[src/rtl/dual_fetch_buffer_pkg.sv]
// Shared types and constants for the dual-issue fetch buffer.
// Entry layout, pipe register masks and the ID counter helper.
package dual_fetch_buffer_pkg;

  localparam int ADDR_WIDTH           = 16;
  localparam int INST_WIDTH           = 32;
  localparam int INSTRUCTION_ID_WIDTH = 4;
  localparam int NUM_PIPE_MASKS       = 5;
  localparam int FETCH_BUFFER_DEPTH   = 8;

  localparam logic [NUM_PIPE_MASKS-1:0] PIPE_REG_PC     = 5'b00001;
  localparam logic [NUM_PIPE_MASKS-1:0] PIPE_REG_IF_ID  = 5'b00010;
  localparam logic [NUM_PIPE_MASKS-1:0] PIPE_REG_ID_EX  = 5'b00100;
  localparam logic [NUM_PIPE_MASKS-1:0] PIPE_REG_EX_MEM = 5'b01000;
  localparam logic [NUM_PIPE_MASKS-1:0] PIPE_REG_MEM_WB = 5'b10000;

  localparam logic [INST_WIDTH-1:0] NOP_INSTRUCTION = '0;

  typedef logic [ADDR_WIDTH-1:0]           addr_t;
  typedef logic [INST_WIDTH-1:0]           inst_t;
  typedef logic [INSTRUCTION_ID_WIDTH-1:0] id_t;
  typedef logic [NUM_PIPE_MASKS-1:0]       mask_t;

  typedef struct packed {
    inst_t inst;
    addr_t pc;
    id_t   id;
  } fb_entry_t;

  // ID 0 marks a NOP, so the counter steps over it on wrap.
  function automatic id_t id_inc(id_t x);
    id_t n;
    n = x + id_t'(1);
    return (n == '0) ? id_t'(1) : n;
  endfunction

endpackage

[src/rtl/dual_fetch_buffer_if.sv]
// Fetch buffer bus: instruction memory side, hazard masks,
// branch redirect and the two issue slots.
interface dual_fetch_buffer_if #(
    parameter int PTR_BITS = 3
);
  import dual_fetch_buffer_pkg::*;

  addr_t             imem_addr;
  inst_t             imem_instruction0;
  inst_t             imem_instruction1;
  mask_t             stall0;
  mask_t             stall1;
  mask_t             flush0;
  mask_t             flush1;
  logic              branch_taken;
  addr_t             branch_target;
  inst_t             instruction0_out;
  inst_t             instruction1_out;
  addr_t             pc0_out;
  addr_t             pc1_out;
  id_t               id0_out;
  id_t               id1_out;
  logic              first;
  logic [PTR_BITS:0] count;

  modport master (
    output imem_addr,
    input  imem_instruction0, imem_instruction1,
    input  stall0, stall1, flush0, flush1,
    input  branch_taken, branch_target,
    output instruction0_out, instruction1_out,
    output pc0_out, pc1_out, id0_out, id1_out,
    output first, count
  );

  modport slave (
    input  imem_addr,
    output imem_instruction0, imem_instruction1,
    output stall0, stall1, flush0, flush1,
    output branch_taken, branch_target,
    input  instruction0_out, instruction1_out,
    input  pc0_out, pc1_out, id0_out, id1_out,
    input  first, count
  );

endinterface

[src/rtl/dual_fetch_buffer_entry_ram.sv]
// Two-write / two-read entry array for the fetch buffer.
// Data is not reset; validity is tracked by the pointers.
module fetch_entry_ram
  import dual_fetch_buffer_pkg::*;
#(
    parameter int DEPTH    = 8,
    parameter int PTR_BITS = 3
) (
    input  logic                clk,
    input  logic                we,
    input  logic [PTR_BITS-1:0] waddr,
    input  fb_entry_t           wdata0,
    input  fb_entry_t           wdata1,
    input  logic [PTR_BITS-1:0] raddr0,
    input  logic [PTR_BITS-1:0] raddr1,
    output fb_entry_t           rdata0,
    output fb_entry_t           rdata1
);

  fb_entry_t mem [DEPTH];
  logic [PTR_BITS-1:0] waddr1;

  assign waddr1 = waddr + 1'b1;

  always_ff @(posedge clk) begin
    if (we) begin
      mem[waddr]  <= wdata0;
      mem[waddr1] <= wdata1;
    end
  end

  assign rdata0 = mem[raddr0];
  assign rdata1 = mem[raddr1];

endmodule

[src/rtl/dual_fetch_buffer.sv]
// Dual-issue fetch front end: owns the fetch PC, tags pairs
// with PC/ID and queues them for the two issue slots.
module dual_fetch_buffer
  import dual_fetch_buffer_pkg::*;
#(
    parameter int DEPTH    = FETCH_BUFFER_DEPTH,
    parameter int PTR_BITS = 3
) (
    input logic                clk,
    input logic                reset,
    dual_fetch_buffer_if.master bus
);

  typedef logic [PTR_BITS:0] ptr_t;

  addr_t     fetch_pc;
  ptr_t      head;
  ptr_t      tail;
  id_t       next_id;
  id_t       id_b;
  ptr_t      cnt;
  ptr_t      deq;
  ptr_t      occ_after;
  logic [1:0] deq_req;
  logic      ld0;
  logic      ld1;
  logic      enq;
  fb_entry_t wdata0;
  fb_entry_t wdata1;
  fb_entry_t e_head;
  fb_entry_t e_next;
  fb_entry_t v_head;
  fb_entry_t v_next;
  fb_entry_t slot0;
  fb_entry_t slot1;

  assign cnt = tail - head;
  assign ld0 = |(bus.stall0 & PIPE_REG_IF_ID);
  assign ld1 = |(bus.stall1 & PIPE_REG_IF_ID);

  always_comb begin
    deq_req = 2'd2;
    unique case (1'b1)
      ld0 && ld1: deq_req = 2'd0;
      ld0 ^ ld1:  deq_req = 2'd1;
      default:    deq_req = 2'd2;
    endcase
  end

  assign deq = (cnt < ptr_t'(deq_req)) ? cnt : ptr_t'(deq_req);
  assign occ_after = cnt - deq;
  // Enqueue only when both new entries fit after this cycle's dequeue.
  assign enq = !bus.branch_taken &&
               (occ_after <= ptr_t'(DEPTH - 2));

  assign id_b   = id_inc(next_id);
  assign wdata0 = '{inst: bus.imem_instruction0,
                    pc: fetch_pc, id: next_id};
  assign wdata1 = '{inst: bus.imem_instruction1,
                    pc: fetch_pc + addr_t'(1), id: id_b};

  always_ff @(posedge clk) begin
    if (reset) begin
      fetch_pc <= '0;
      head     <= '0;
      tail     <= '0;
      next_id  <= id_t'(1);
    end else if (bus.branch_taken) begin
      head     <= tail;
      fetch_pc <= bus.branch_target;
    end else begin
      head <= head + deq;
      if (enq) begin
        tail     <= tail + ptr_t'(2);
        fetch_pc <= fetch_pc + addr_t'(2);
        next_id  <= id_inc(id_b);
      end
    end
  end

  fetch_entry_ram #(
    .DEPTH    (DEPTH),
    .PTR_BITS (PTR_BITS)
  ) u_ram (
    .clk    (clk),
    .we     (enq && !reset),
    .waddr  (tail[PTR_BITS-1:0]),
    .wdata0 (wdata0),
    .wdata1 (wdata1),
    .raddr0 (head[PTR_BITS-1:0]),
    .raddr1 (head[PTR_BITS-1:0] + 1'b1),
    .rdata0 (e_head),
    .rdata1 (e_next)
  );

  assign v_head = (cnt != '0) ? e_head : '0;
  assign v_next = (cnt >= ptr_t'(2)) ? e_next : '0;
  // Entries sit in slot = index parity, so a split stall leaves
  // the younger instruction in place and just flips first.
  assign slot0 = head[0] ? v_next : v_head;
  assign slot1 = head[0] ? v_head : v_next;

  assign bus.imem_addr        = fetch_pc;
  assign bus.instruction0_out = slot0.inst;
  assign bus.instruction1_out = slot1.inst;
  assign bus.pc0_out          = slot0.pc;
  assign bus.pc1_out          = slot1.pc;
  assign bus.id0_out          = slot0.id;
  assign bus.id1_out          = slot1.id;
  assign bus.first            = ~head[0];
  assign bus.count            = cnt;

endmodule

[src/flat_wrapper.sv]
// flat-port wrapper written by rule: the top's interface ports become plain ports
module dual_fetch_buffer_flat import dual_fetch_buffer_pkg::*;
#(
    parameter int DEPTH    = FETCH_BUFFER_DEPTH,
    parameter int PTR_BITS = 3
)
  (clk, reset, bus_imem_addr, bus_imem_instruction0, bus_imem_instruction1, bus_stall0, bus_stall1, bus_flush0, bus_flush1, bus_branch_taken, bus_branch_target, bus_instruction0_out, bus_instruction1_out, bus_pc0_out, bus_pc1_out, bus_id0_out, bus_id1_out, bus_first, bus_count);
  dual_fetch_buffer_if #(.PTR_BITS(PTR_BITS)) bus_i ();
  input logic clk;
  input logic reset;
  output wire logic [$bits(bus_i.imem_addr)-1:0] bus_imem_addr;
  input wire logic [$bits(bus_i.imem_instruction0)-1:0] bus_imem_instruction0;
  input wire logic [$bits(bus_i.imem_instruction1)-1:0] bus_imem_instruction1;
  input wire logic [$bits(bus_i.stall0)-1:0] bus_stall0;
  input wire logic [$bits(bus_i.stall1)-1:0] bus_stall1;
  input wire logic [$bits(bus_i.flush0)-1:0] bus_flush0;
  input wire logic [$bits(bus_i.flush1)-1:0] bus_flush1;
  input wire logic [$bits(bus_i.branch_taken)-1:0] bus_branch_taken;
  input wire logic [$bits(bus_i.branch_target)-1:0] bus_branch_target;
  output wire logic [$bits(bus_i.instruction0_out)-1:0] bus_instruction0_out;
  output wire logic [$bits(bus_i.instruction1_out)-1:0] bus_instruction1_out;
  output wire logic [$bits(bus_i.pc0_out)-1:0] bus_pc0_out;
  output wire logic [$bits(bus_i.pc1_out)-1:0] bus_pc1_out;
  output wire logic [$bits(bus_i.id0_out)-1:0] bus_id0_out;
  output wire logic [$bits(bus_i.id1_out)-1:0] bus_id1_out;
  output wire logic [$bits(bus_i.first)-1:0] bus_first;
  output wire logic [$bits(bus_i.count)-1:0] bus_count;
  assign bus_imem_addr = bus_i.imem_addr;
  assign bus_i.imem_instruction0 = bus_imem_instruction0;
  assign bus_i.imem_instruction1 = bus_imem_instruction1;
  assign bus_i.stall0 = bus_stall0;
  assign bus_i.stall1 = bus_stall1;
  assign bus_i.flush0 = bus_flush0;
  assign bus_i.flush1 = bus_flush1;
  assign bus_i.branch_taken = bus_branch_taken;
  assign bus_i.branch_target = bus_branch_target;
  assign bus_instruction0_out = bus_i.instruction0_out;
  assign bus_instruction1_out = bus_i.instruction1_out;
  assign bus_pc0_out = bus_i.pc0_out;
  assign bus_pc1_out = bus_i.pc1_out;
  assign bus_id0_out = bus_i.id0_out;
  assign bus_id1_out = bus_i.id1_out;
  assign bus_first = bus_i.first;
  assign bus_count = bus_i.count;
  dual_fetch_buffer #(.DEPTH(DEPTH), .PTR_BITS(PTR_BITS)) u_core (.clk(clk), .reset(reset), .bus(bus_i));
endmodule
[config.mk]
export PLATFORM = asap7
export DESIGN_NAME = dual_fetch_buffer_flat
export DESIGN_NICKNAME = d
export VERILOG_FILES = /design/src/rtl/dual_fetch_buffer_pkg.sv /design/src/rtl/dual_fetch_buffer_if.sv /design/src/rtl/dual_fetch_buffer_entry_ram.sv /design/src/rtl/dual_fetch_buffer.sv /design/src/flat_wrapper.sv
export SDC_FILE = /design/constraint.sdc
export NUM_CORES = 1
export LEC_CHECK = 0
export BUFFER_PORTS_ARGS = -buffer_cell BUFx4_ASAP7_75t_R
export CAP_MARGIN = 5
export CELL_PAD_IN_SITES_DETAIL_PLACEMENT = 1
export CELL_PAD_IN_SITES_GLOBAL_PLACEMENT = 2
export CORE_MARGIN = 1
export CORE_UTILIZATION = 39
export CORNER = BC
export DETAILED_ROUTE_END_ITERATION = 8
export GPL_ROUTABILITY_DRIVEN = 0
export PLACE_DENSITY_LB_ADDON = 0.25
export SYNTH_ARGS = -nofsm -noshare
export SYNTH_HDL_FRONTEND = slang
export SYNTH_SLANG_ARGS = --single-unit
[constraint.sdc]
# times in ps, capacitances in fF
create_clock -name clk -period 350 [get_ports clk]
set_input_delay 35 -clock clk [delete_from_list [all_inputs] [get_ports clk]]
set_output_delay 35 -clock clk [all_outputs]
set_load 5 [all_outputs]
# --- Word-level counts from Yosys, hierarchy flattened ---
# Memories as Yosys holds them, arrays and structs flattened. A register that Yosys moved wholly into a read port is not among the register bits.
# Cells that the tools add are included.
classes:
  addsub: 10
  order_cmp: 3
  muxes: 14
  bitwise: 3
  n_reduce_logical: 10
op_table:
  columns: ["op", "n"]
  rows:
  - ["2-to-1 mux 52 bit", 4]
  - ["2-to-1 mux 16 bit", 2]
  - ["adder 16 x 1 -> 16 bit, second input constant", 1]
  - ["adder 16 x 2 -> 16 bit, second input constant", 1]
  - ["2-to-1 mux 4 bit", 4]
  - ["adder 4 x 1 -> 4 bit, second input constant", 2]
  - ["zero test 4 bit", 2]
  - ["subtractor 4 bit", 2]
  - ["adder 3 x 1 -> 3 bit, second input constant", 2]
  - ["adder 4 x 2 -> 4 bit, second input constant", 1]
  - ["adder 4 bit", 1]
  - ["greater-or-equal comparator 4 x 2 -> 1 bit, second input constant", 1]
  - ["less-or-equal comparator 4 x 3 -> 1 bit, second input constant", 1]
  - ["less-than comparator 4 x 2 -> 1 bit", 1]
  - ["case mux 2 bit (2 select lines)", 1]
  - ["nonzero test 4 bit", 1]
  - ["logical AND 1 bit", 3]
  - ["2-to-1 mux 3 bit", 1]
  - ["zero test 1 bit", 2]
  - ["2-to-1 mux 1 bit", 2]
  - ["NOT 1 bit", 2]
  - ["AND reduction 2 bit", 1]
  - ["nonzero test 2 bit", 1]
  - ["XOR 1 bit", 1]
totals:
  ff_bits: 28
  ram_bits: 416
  input_bits: 103
  output_inout_bits: 125
  word_cells: 45
  mem_count: 1
mem_list:
  columns: ["name", "depth", "word_bits", "read_ports", "rd_clocked_by_memory_dff", "write_ports", "line_no", "rtl"]
  rows:
  - ["u_core.u_ram.mem", 8, 52, 2, 1, 2, "dual_fetch_buffer_entry_ram.sv:20", "fb_entry_t mem [DEPTH];"]

# --- Longest topological paths before layout ---
# Gate-level depths: netlist of the first run.
depth:
  ltp_word: 10
  depth_mapped: 13
  depth_no_buf: 9

# --- Modules after synthesis ---
# Synthesis of the first run repeated with hierarchy kept, for this count alone.
hier_totals:
  cells_unflattened: 3994
  hier_area_um2: 452.097
by_module_without_submodules:
  columns: ["module", "instances", "cells_per_inst", "area_each_um2", "seq_area_each_um2"]
  rows:
  - ["fetch_entry_ram", 1, 3474, 397.101, 121.306]
  - ["dual_fetch_buffer", 1, 520, 54.996, 7.873]

# --- Worst setup path before layout of the first run ---
# Ideal clock, no wire load.
synth_timing:
  path_kind: "register to register"
  start: "reg u_core.head[0]"
  end: "mem u_core.u_ram.mem[0][10] (netlist name)"
  setup_time_ps: 15.1
  arrival_ps: 311.0
  required_ps: 334.9
  setup_slack_ps: 24.0
  path_stages_with_launch: 11
  path_buffers: 3
  period_less_slack_ps: 326.0
  path_cell_list: "DFFHQNx1 -> FAx1 -> INVx1 -> AND3x1 -> OR2x2 -> BUFx3 -> AOI211x1 -> BUFx3 -> BUFx4f -> NAND2x1 -> OA21x2"
synth_rtl:
  columns: ["element", "line_no", "rtl"]
  rows:
  - ["start, declared", "dual_fetch_buffer.sv:17", "ptr_t head;"]
  - ["start signal, assigned", "dual_fetch_buffer.sv:69", "head <= tail;"]
  - ["start signal, assigned", "dual_fetch_buffer.sv:72", "head <= head + deq;"]
  - ["end, declared", "dual_fetch_buffer_entry_ram.sv:20", null]

# --- Final worst setup path of the first run ---
layout_timing:
  start: "reg u_core.head[2]"
  end: "out bus_pc1_out[12]"
layout_between:
  elab_chain_cells: 4
  word_cells_on_any_way: 8
  cone_classes: "2 x add/sub; 1 x order compare; 3 x mux; 1 x reduce/logical; 1 x memory"
layout_rtl:
  columns: ["element", "line_no", "rtl"]
  rows:
  - ["subtractor 4 bit / adder 3 x 1 -> 3 bit (equally long branches)", "dual_fetch_buffer.sv:37, dual_fetch_buffer.sv:91", null]
  - ["greater-or-equal comparator 4 x 2 -> 1 bit (tied with other cells)", "dual_fetch_buffer.sv:97", "assign v_next = (cnt >= ptr_t'(2)) ? e_next : '0;"]
  - ["2-to-1 mux 52 bit, on equally long branches", "dual_fetch_buffer.sv:97, dual_fetch_buffer.sv:96", null]
  - ["2-to-1 mux 52 bit *", "dual_fetch_buffer.sv:101", "assign slot1 = head[0] ? v_head : v_next;"]
  - ["end, declared", "flat_wrapper.sv:23", "output wire logic [$bits(bus_i.pc1_out)-1:0] bus_pc1_out;"]
# Mark *: on every way between the ends. The rest lies on a longest branch, timed or not.

==> qor.csv, run 1 <==
metric,value,unit
failing checks,setup timing,
deepest clock path buffer count,3,
hpwl dp,6.88,mm
Synth Register Bits,443,
yosys warns,1,
syn nets,3201,
crit-path cells,BUFx3 -> BUFx6f -> OA211x2 -> OA21x2 -> AO21x1 -> BUFx6f,
# IOs,228,
NumNets Final,3601,
Layout area overhead,20.6,%
CTS sink cnt,443,
Fill cells,6236,
I/O Buffers,209,
# rows,114,
hold violation total from the final report,0,
GRT Util Overall,12.1,%
Hold Slack,2.75,ps
worst slew margin relative to its limit,29.6,%
status,finished with violations,
Final Setup Violations,104,
RSZ-0062 raised after global routing,yes,
worst hold path stage count,4,
cell area after synthesis,371,um2
fin util,47.2,%
DR DRC count,0,
first-pass GRT wire length,16.4,mm
Initial DRC Count,504,
CP max stage delay,76,ps
"Avg Cell Area, Syn",0.120,um2
antenna cells,0,
vias in the first global route,28484,
compound-cell area share of the yosys netlist,34.0,%
largest net degree at the start of global routing,79,
crit path time final,413,ps
Synth Flop Type,DFFHQNx1,
fmax,2420,MHz
CTS H-tree lvls,1,
critical path class,register to primary output,
Lkg Pwr,315,nW
worst hold-check path type,input pin to register,
Worst Clk Skew,8.37,ps
fraction of layout cells with a size suffix above 1,47.4,%
Die Width,32.9,um
pwr dens,30000,nW/um2
Clock Latency Late Sink,77,ps
"Period Utilization, post-route",118,%
Core ar.,949,um2
maximum vdd ir drop,0.00733,V
vias per cell,7.93,
Inst Count DP,3414,
Die H,32.9,um
Starting Density,39.1,%
"Seq/Total Area, Yosys",34.8,%
CTS tree,built,
Final Max Slew Viols,0,
Startpoint Class,register,
Post-DRT Antenna Nets,0,
main combinational cell family by area after synthesis,compound AO/OA/AOI/OAI gates,
"Design Area, Final",448,um2
Arrival @ worst endpoint,378,ps
Worst path most repeated cell,BUFx6f,
WL/cell,3.01,um
"CTS clk-pin slew, worst paths",15,ps
Die ar.,1080,um2
crit end category,primary output,
Root Buffer,BUFx8,
Post-Place Cell Area,392,um2
post-synthesis simple-gate area fraction,22.7,%
area share of fa/ha/maj cells after synthesis,0.0903,%
worst-path fanout max,74,
setup ws final,-63.3,ps
Synth async-reset ratio,0,%
GR Overflow Total,0,
Max Cap Viol,0,
"Req. time, crit path",315,ps
DRT Pass-1 Iters,4,
Cells after Synth,3097,
actual slew at the worst max-slew pin,225,ps
Netlist cell types,42,
Non-Filler Instances,3800,
fraction of synthesized cell area in xor and xnor cells,1.05,%
CTS Buf Count,26,
Crit-path slowest cell,OA211x2,
WL final,11.4,mm
worst reg2reg path depth,14,
DR vias,30151,
-- stage by stage --
| step | total power, mW | TNS, ps | worst slack (ps) |
|---|---|---|---|
| final | 13.4 | -3751 | -63.3 |
| after global placement | 10.6 | 0 | 16.2 |
| after detailed placement | 10.7 | 0 | 13.5 |
| after CTS | 13.2 | -3250 | -39.5 |
| after floorplan | 9.36 | 0 | 24.0 |
| after global routing | 13.8 | -4787 | -60.1 |
-- path summary, 6_finish.rpt --
| kind | end | from | slack, ps |
|---|---|---|---|
| setup / recovery | bus_pc1_out[12] | u_core.head[2]$_SDFF_PP0_ | -63 |
| hold / removal | u_core.u_ram.mem[5][51]$_DFFE_PP_ | bus_imem_instruction1[31] | 3 |
| setup reg to reg | u_core.u_ram.mem[2][44]$_DFFE_PP_ | u_core.head[1]$_SDFF_PP0_ | 0.1 |
| hold reg to reg | u_core.u_ram.mem[6][2]$_DFFE_PP_ | u_core.u_ram.mem[6][2]$_DFFE_PP_ | 38 |
-- critical path: cells and delay by family, from the launching register on --
family	cells	cell delay, ps
buf+inv	3	70
compound gates	3	114
flops	1	46
-- kinds of logic after synthesis --
family                   Yosys count
AND/OR/NAND/NOR                  958
adder cells (fa/ha/maj)            2
AO/OA/AOI/OAI                   1244
flip-flops                       443
buffers and inverters            426
XOR/XNOR                          24
-- synthesized netlist by cell type, types with 2 or more instances --
cell,count,area (um2)
AND2x2,261,22.8
AND3x1,11,0.962
AND4x1,6,0.612
AND5x1,2,0.233
AO211x2,4,0.933
AO21x1,584,51.1
AO221x1,4,0.583
AO222x2,5,0.875
AO32x1,11,1.28
AOI211x1,5,0.875
AOI21x1,35,4.08
BUFx2,247,18.0
BUFx3,18,1.57
BUFx4f,6,0.700
BUFx6f,3,0.437
DFFHQNx1,443,129
INVx1,149,6.52
INVx2,3,0.175
NAND2x1,292,25.5
NOR2x1,334,29.2
OA211x2,148,17.3
OA21x2,366,37.4
OA222x2,15,2.62
OA22x2,39,5.69
OAI21x1,14,1.63
OAI22x1,11,1.60
OR2x2,18,1.57
OR3x1,24,2.10
OR4x1,5,0.510
OR5x1,2,0.233
XNOR2x1,3,0.525
XNOR2x2,17,2.73
XOR2x2,3,0.481
-- flip-flops by register name, summed over array words and instances, names as in the netlist --
| name | cells |
|---|---|
| u_core.u_ram.mem | 416 |
| u_core.next_id | 4 |
| u_core.bus.imem_addr | 16 |
| u_core.head | 4 |
| u_core.tail | 3 |
-- power breakdown --
part | internal [mW] | switching [mW] | total [mW]
combinational | 4.25 | 3.44 | 7.70
clock | 0.844 | 0.732 | 1.58
sequential | 3.47 | 0.693 | 4.17
total | 8.57 | 4.87 | 13.4
-- area by class of cell --
cell class                      count  area, um2  area share, %
Timing Repair Buffer              644       72.9           16.3
Sequential cell                   443        129           28.8
Inverter                          152       7.13           1.59
Multi-Input combinational cell   2230        220           49.0
Clock buffer                       40       10.4           2.33
Tap cell                          286       8.34           1.86
Clock inverter                      5      0.510          0.114
-- placed cells by master, fill, tap and decap left out, types with 8 or more instances in the layout --
cell and count:
XNOR2x2 17, NAND2x2 8, OA222x2 15, OA211x2 148, BUFx3 77, BUFx2 242
AND2x2 236, BUFx6f 155, AOI21x1 35, NAND2x1 286, BUFx16f 31, BUFx4f 13
DFFHQNx1 439, AND2x4 25, NOR2x1 306, AO21x2 51, OR2x2 17, NOR2x2 28
OR3x1 24, AO21x1 534, OA22x2 39, OAI22x1 11, AND3x1 11, INVx1 146
BUFx12f 34, OA21x2 366, BUFx4 115, AO32x1 11, OAI21x1 14
-- per-layer routing --
metal / up-vias / wire (um) / share of wire, % / GRT usage, %
M3: 1486 / 5670 / 50 / 25.9
M2: 17178 / 4650 / 41 / 29.1
M1: 11294 / - / - / -
M4: 191 / 903 / 7.9 / 2.00
M6: 0 / 3 / 0.026 / 0
M7: - / 0 / 0 / 0
M5: 2 / 192 / 1.7 / 1.22
-- timing repair --
item,in CTS,in global routing
hold buffers,238,0
resized for setup,331,140
pin swaps,56,56
endpoints found under the hold margin,280,0
setup buffers,54,25
setup endpoints to repair,104,112
gates cloned,21,11
No activity file was read; power rests on OpenSTA's default activity.
==> inputs of run 2 (changes only) <==
Settings changed: REMOVE_ABC_BUFFERS set to 1.
==> qor.csv, run 2 (same netlist as run 1, synthesis figures left out) <==
metric,value,unit,change
status,finished with violations,,unchanged
failing checks,setup timing,,unchanged
"commonest non-fill, non-tap cells in the layout","AO21x1 (565), DFFHQNx1 (439), OA21x2 (366), NOR2x1 (311), NAND2x1 (286)",,"was AO21x1 (534), DFFHQNx1 (439), OA21x2 (366), NOR2x1 (306), NAND2x1 (286)"
Starting Density,39.1,%,unchanged
fin util,46.3,%,was 47.2%
Arrival @ worst endpoint,354,ps,was 378 ps
Post-DRT Antenna Nets,0,,unchanged
"CTS clk-pin slew, worst paths",15,ps,about the same
CP top delay family,buffers and inverters,,was compound AO/OA/AOI/OAI gates
DR DRC count,0,,unchanged
Startpoint Class,register,,unchanged
M3 Track Usage GR,25.2,%,was 25.9%
Final Max Slew Viols,0,,unchanged
DRT Pass-1 Iters,4,,unchanged
vias in the first global route,28033,,"was 28,484"
CTS sink cnt,443,,unchanged
pwr dens,30100,nW/um2,"was 30,000 nW/um2"
"Req. time, crit path",315,ps,about the same
# rows,114,,unchanged
crit path time final,389,ps,was 413 ps
"commonest non-fill, non-tap cell in the layout",AO21x1,,unchanged
R2R Setup Slk,6,ps,was 0.1 ps
Design Power,13.2,mW,was 13.4 mW
Max Cap Viol,0,,unchanged
antenna cells,0,,unchanged
max reg flops,416,,unchanged
DR vias,29613,,"was 30,151"
Root Buffer,BUFx8,,unchanged
crit-path cells,BUFx4f -> BUFx3 -> BUFx6f -> AND2x2 -> AO21x1 -> OA21x2 -> OA21x2 -> AO21x1 -> NOR2x1 -> AO21x1 -> BUFx4,,was BUFx3 -> BUFx6f -> OA211x2 -> OA21x2 -> AO21x1 -> BUFx6f
Worst path most repeated cell,AO21x1,,was BUFx6f
worst hold path stage count,4,,unchanged
first-pass GRT wire length,15.9,mm,was 16.4 mm
Lkg Pwr,305,nW,was 315 nW
worst reg2reg path depth,12,,was 14
worst hold start,bus_imem_instruction1[29],,was bus_imem_instruction1[31]
Layout area overhead,18.2,%,was 20.6%
M2 Use GR,27.8,%,was 29.1%
fraction of layout cells with a size suffix above 1,45.7,%,was 47.4%
maximum vdd ir drop,0.00829,V,was 0.00733 V
Die Width,32.9,um,unchanged
largest net degree at the start of global routing,70,,was 79
critical path class,register to primary output,,unchanged
hpwl dp,6.57,mm,was 6.88 mm
CTS tree,built,,unchanged
worst slew margin relative to its limit,51.5,%,was 29.6%
Crit-path slowest cell,DFFHQNx3,,was OA211x2
sequential standard cell area,129,um2,unchanged
largest register by flop count,u_core.u_ram.mem,,unchanged
GR Overflow Total,0,,unchanged
Core ar.,949,um2,unchanged
CP max stage delay,60,ps,was 76 ps
Die H,32.9,um,unchanged
I/O Buffers,209,,unchanged
actual slew at the worst max-slew pin,155,ps,was 225 ps
worst-path fanout max,34,,was 74
Hold Path End,u_core.u_ram.mem[7][49]$_DFFE_PP_,,was u_core.u_ram.mem[5][51]$_DFFE_PP_
"Period Utilization, post-route",111,%,was 118%
Initial DRC Count,474,,was 504
setup TNS,-2887,ps,was -3751 ps
Clock Latency Late Sink,78,ps,was 77 ps
NumNets Final,3549,,"was 3,601"
Final Setup Violations,104,,unchanged
Buffers & Inverters on Critical Path,4,,was 3
Fill cells,6220,,"was 6,236"
CTS H-tree lvls,1,,unchanged
RSZ-0062 raised after global routing,yes,,unchanged
Worst Clk Skew,9.95,ps,was 8.37 ps
WL/cell,2.88,um,was 3.01 um
global route hottest layer,M2,,unchanged
area occupied by multi-input gates,218,um2,was 220 um2
r2r startpoint,u_core.head[0]$_SDFF_PP0_,,was u_core.head[1]$_SDFF_PP0_
vias per cell,7.89,,was 7.93
"Design Area, Final",439,um2,was 448 um2
# IOs,228,,unchanged
WL final,10.8,mm,was 11.4 mm
Post-Place Cell Area,392,um2,about the same
crit end category,primary output,,unchanged
hold violation total from the final report,0,,unchanged
worst hold-check path type,input pin to register,,unchanged
Reg-to-Reg End,u_core.u_ram.mem[5][32]$_DFFE_PP_,,was u_core.u_ram.mem[2][44]$_DFFE_PP_
setup ws final,-38.9,ps,was -63.3 ps
CTS Buf Count,26,,unchanged
M4 global-route usage,1.42,%,was 2.00%
GRT Util Overall,11.6,%,was 12.1%
Die ar.,1080,um2,unchanged
deepest clock path buffer count,3,,unchanged
fmax,2570,MHz,was 2420 MHz
==> run 2: cell types whose count changed in the layout (fill, tap and decap cells not counted), moves of 7 or more <==
cell / before / now
BUFx12: 2 / 9
BUFx12f: 34 / 23
AO21x2: 51 / 20
BUFx6f: 155 / 117
BUFx4: 115 / 138
BUFx4f: 13 / 22
BUFx2: 242 / 208
AO21x1: 534 / 565
AND2x2: 236 / 246
AND2x4: 25 / 15
==> run 2: cell type report <==
| cell class | count | share of cell area, % |
|---|---|---|
| Multi-Input combinational cell | 2231 | 49.7 |
| Sequential cell | 443 | 29.4 |
| Timing Repair Buffer | 591 | 14.7 |
| Clock buffer | 44 | 2.61 |
| Inverter | 152 | 1.57 |
| Clock inverter | 4 | 0.0797 |
| Tap cell | 286 | 1.90 |
==> run 2: per-layer routing <==
layer  share of wire (%)  vias up  wire length (um)
M7                     0        -                 0
M6                     0        0                 0
M5                   1.7        0               184
M4                   6.7      159               721
M3                    50     1264              5440
M2                    41    16998              4450
M1                     -    11192                 -
==> run 2: worst reg2reg max path, stage by stage (launching register included) <==
cell      delay [ps]
DFFHQNx3          51
BUFx3             18
FAx1              20
XNOR2x1           25
BUFx3             19
NAND2x2            7
BUFx3             13
OR4x2             45
AOI211x1          27
BUFx24            28
NOR2x1            51
AO21x1            18
BUFx2             14
==> run 2: worst max path at each step <==
stage	startpoint	endpoint	slack, ps	depth (start not counted)
finish	u_core.head[1]$_SDFF_PP0_	bus_instruction1_out[11]	-39	11
global route	u_core.head[1]$_SDFF_PP0_	bus_pc0_out[2]	-48	11
detailed placement	u_core.head[0]$_SDFF_PP0_	u_core.u_ram.mem[2][27]$_DFFE_PP_	7	8
floorplan	u_core.head[0]$_SDFF_PP0_	u_core.u_ram.mem[2][25]$_DFFE_PP_	-2423	5
CTS	u_core.head[1]$_SDFF_PP0_	bus_id0_out[2]	-34	11
global placement	u_core.head[0]$_SDFF_PP0_	u_core.u_ram.mem[3][49]$_DFFE_PP_	8	8
==> run 2: through the flow <==
stage / hold WS, ps / std cells / worst slack, ps
after global routing: 0.801 / 3751 / -47.8
after CTS: 0.0297 / 3727 / -34.5
after floorplan: 30.3 / 2823 / -2423
final: 4.55 / 3751 / -38.9
after global placement: 37.0 / 3413 / 8.45
after detailed placement: 38.5 / 3413 / 6.72
==> run 2: timing repair <==
action,4_1_cts,5_1_grt
setup buffers,51,20
endpoints found under the setup margin,104,110
gates cloned,14,7
resized for setup,245,91
hold endpoints to repair,279,1
pin swaps,39,33
hold buffers,203,1
==> run 2: power by group <==
part	leakage, nW	total (mW)	switching [mW]	internal (mW)
registers	66.8	4.16	0.686	3.47
clock network	11.5	1.65	0.725	0.925
logic	227	7.40	3.35	4.05
total	305	13.2	4.76	8.45
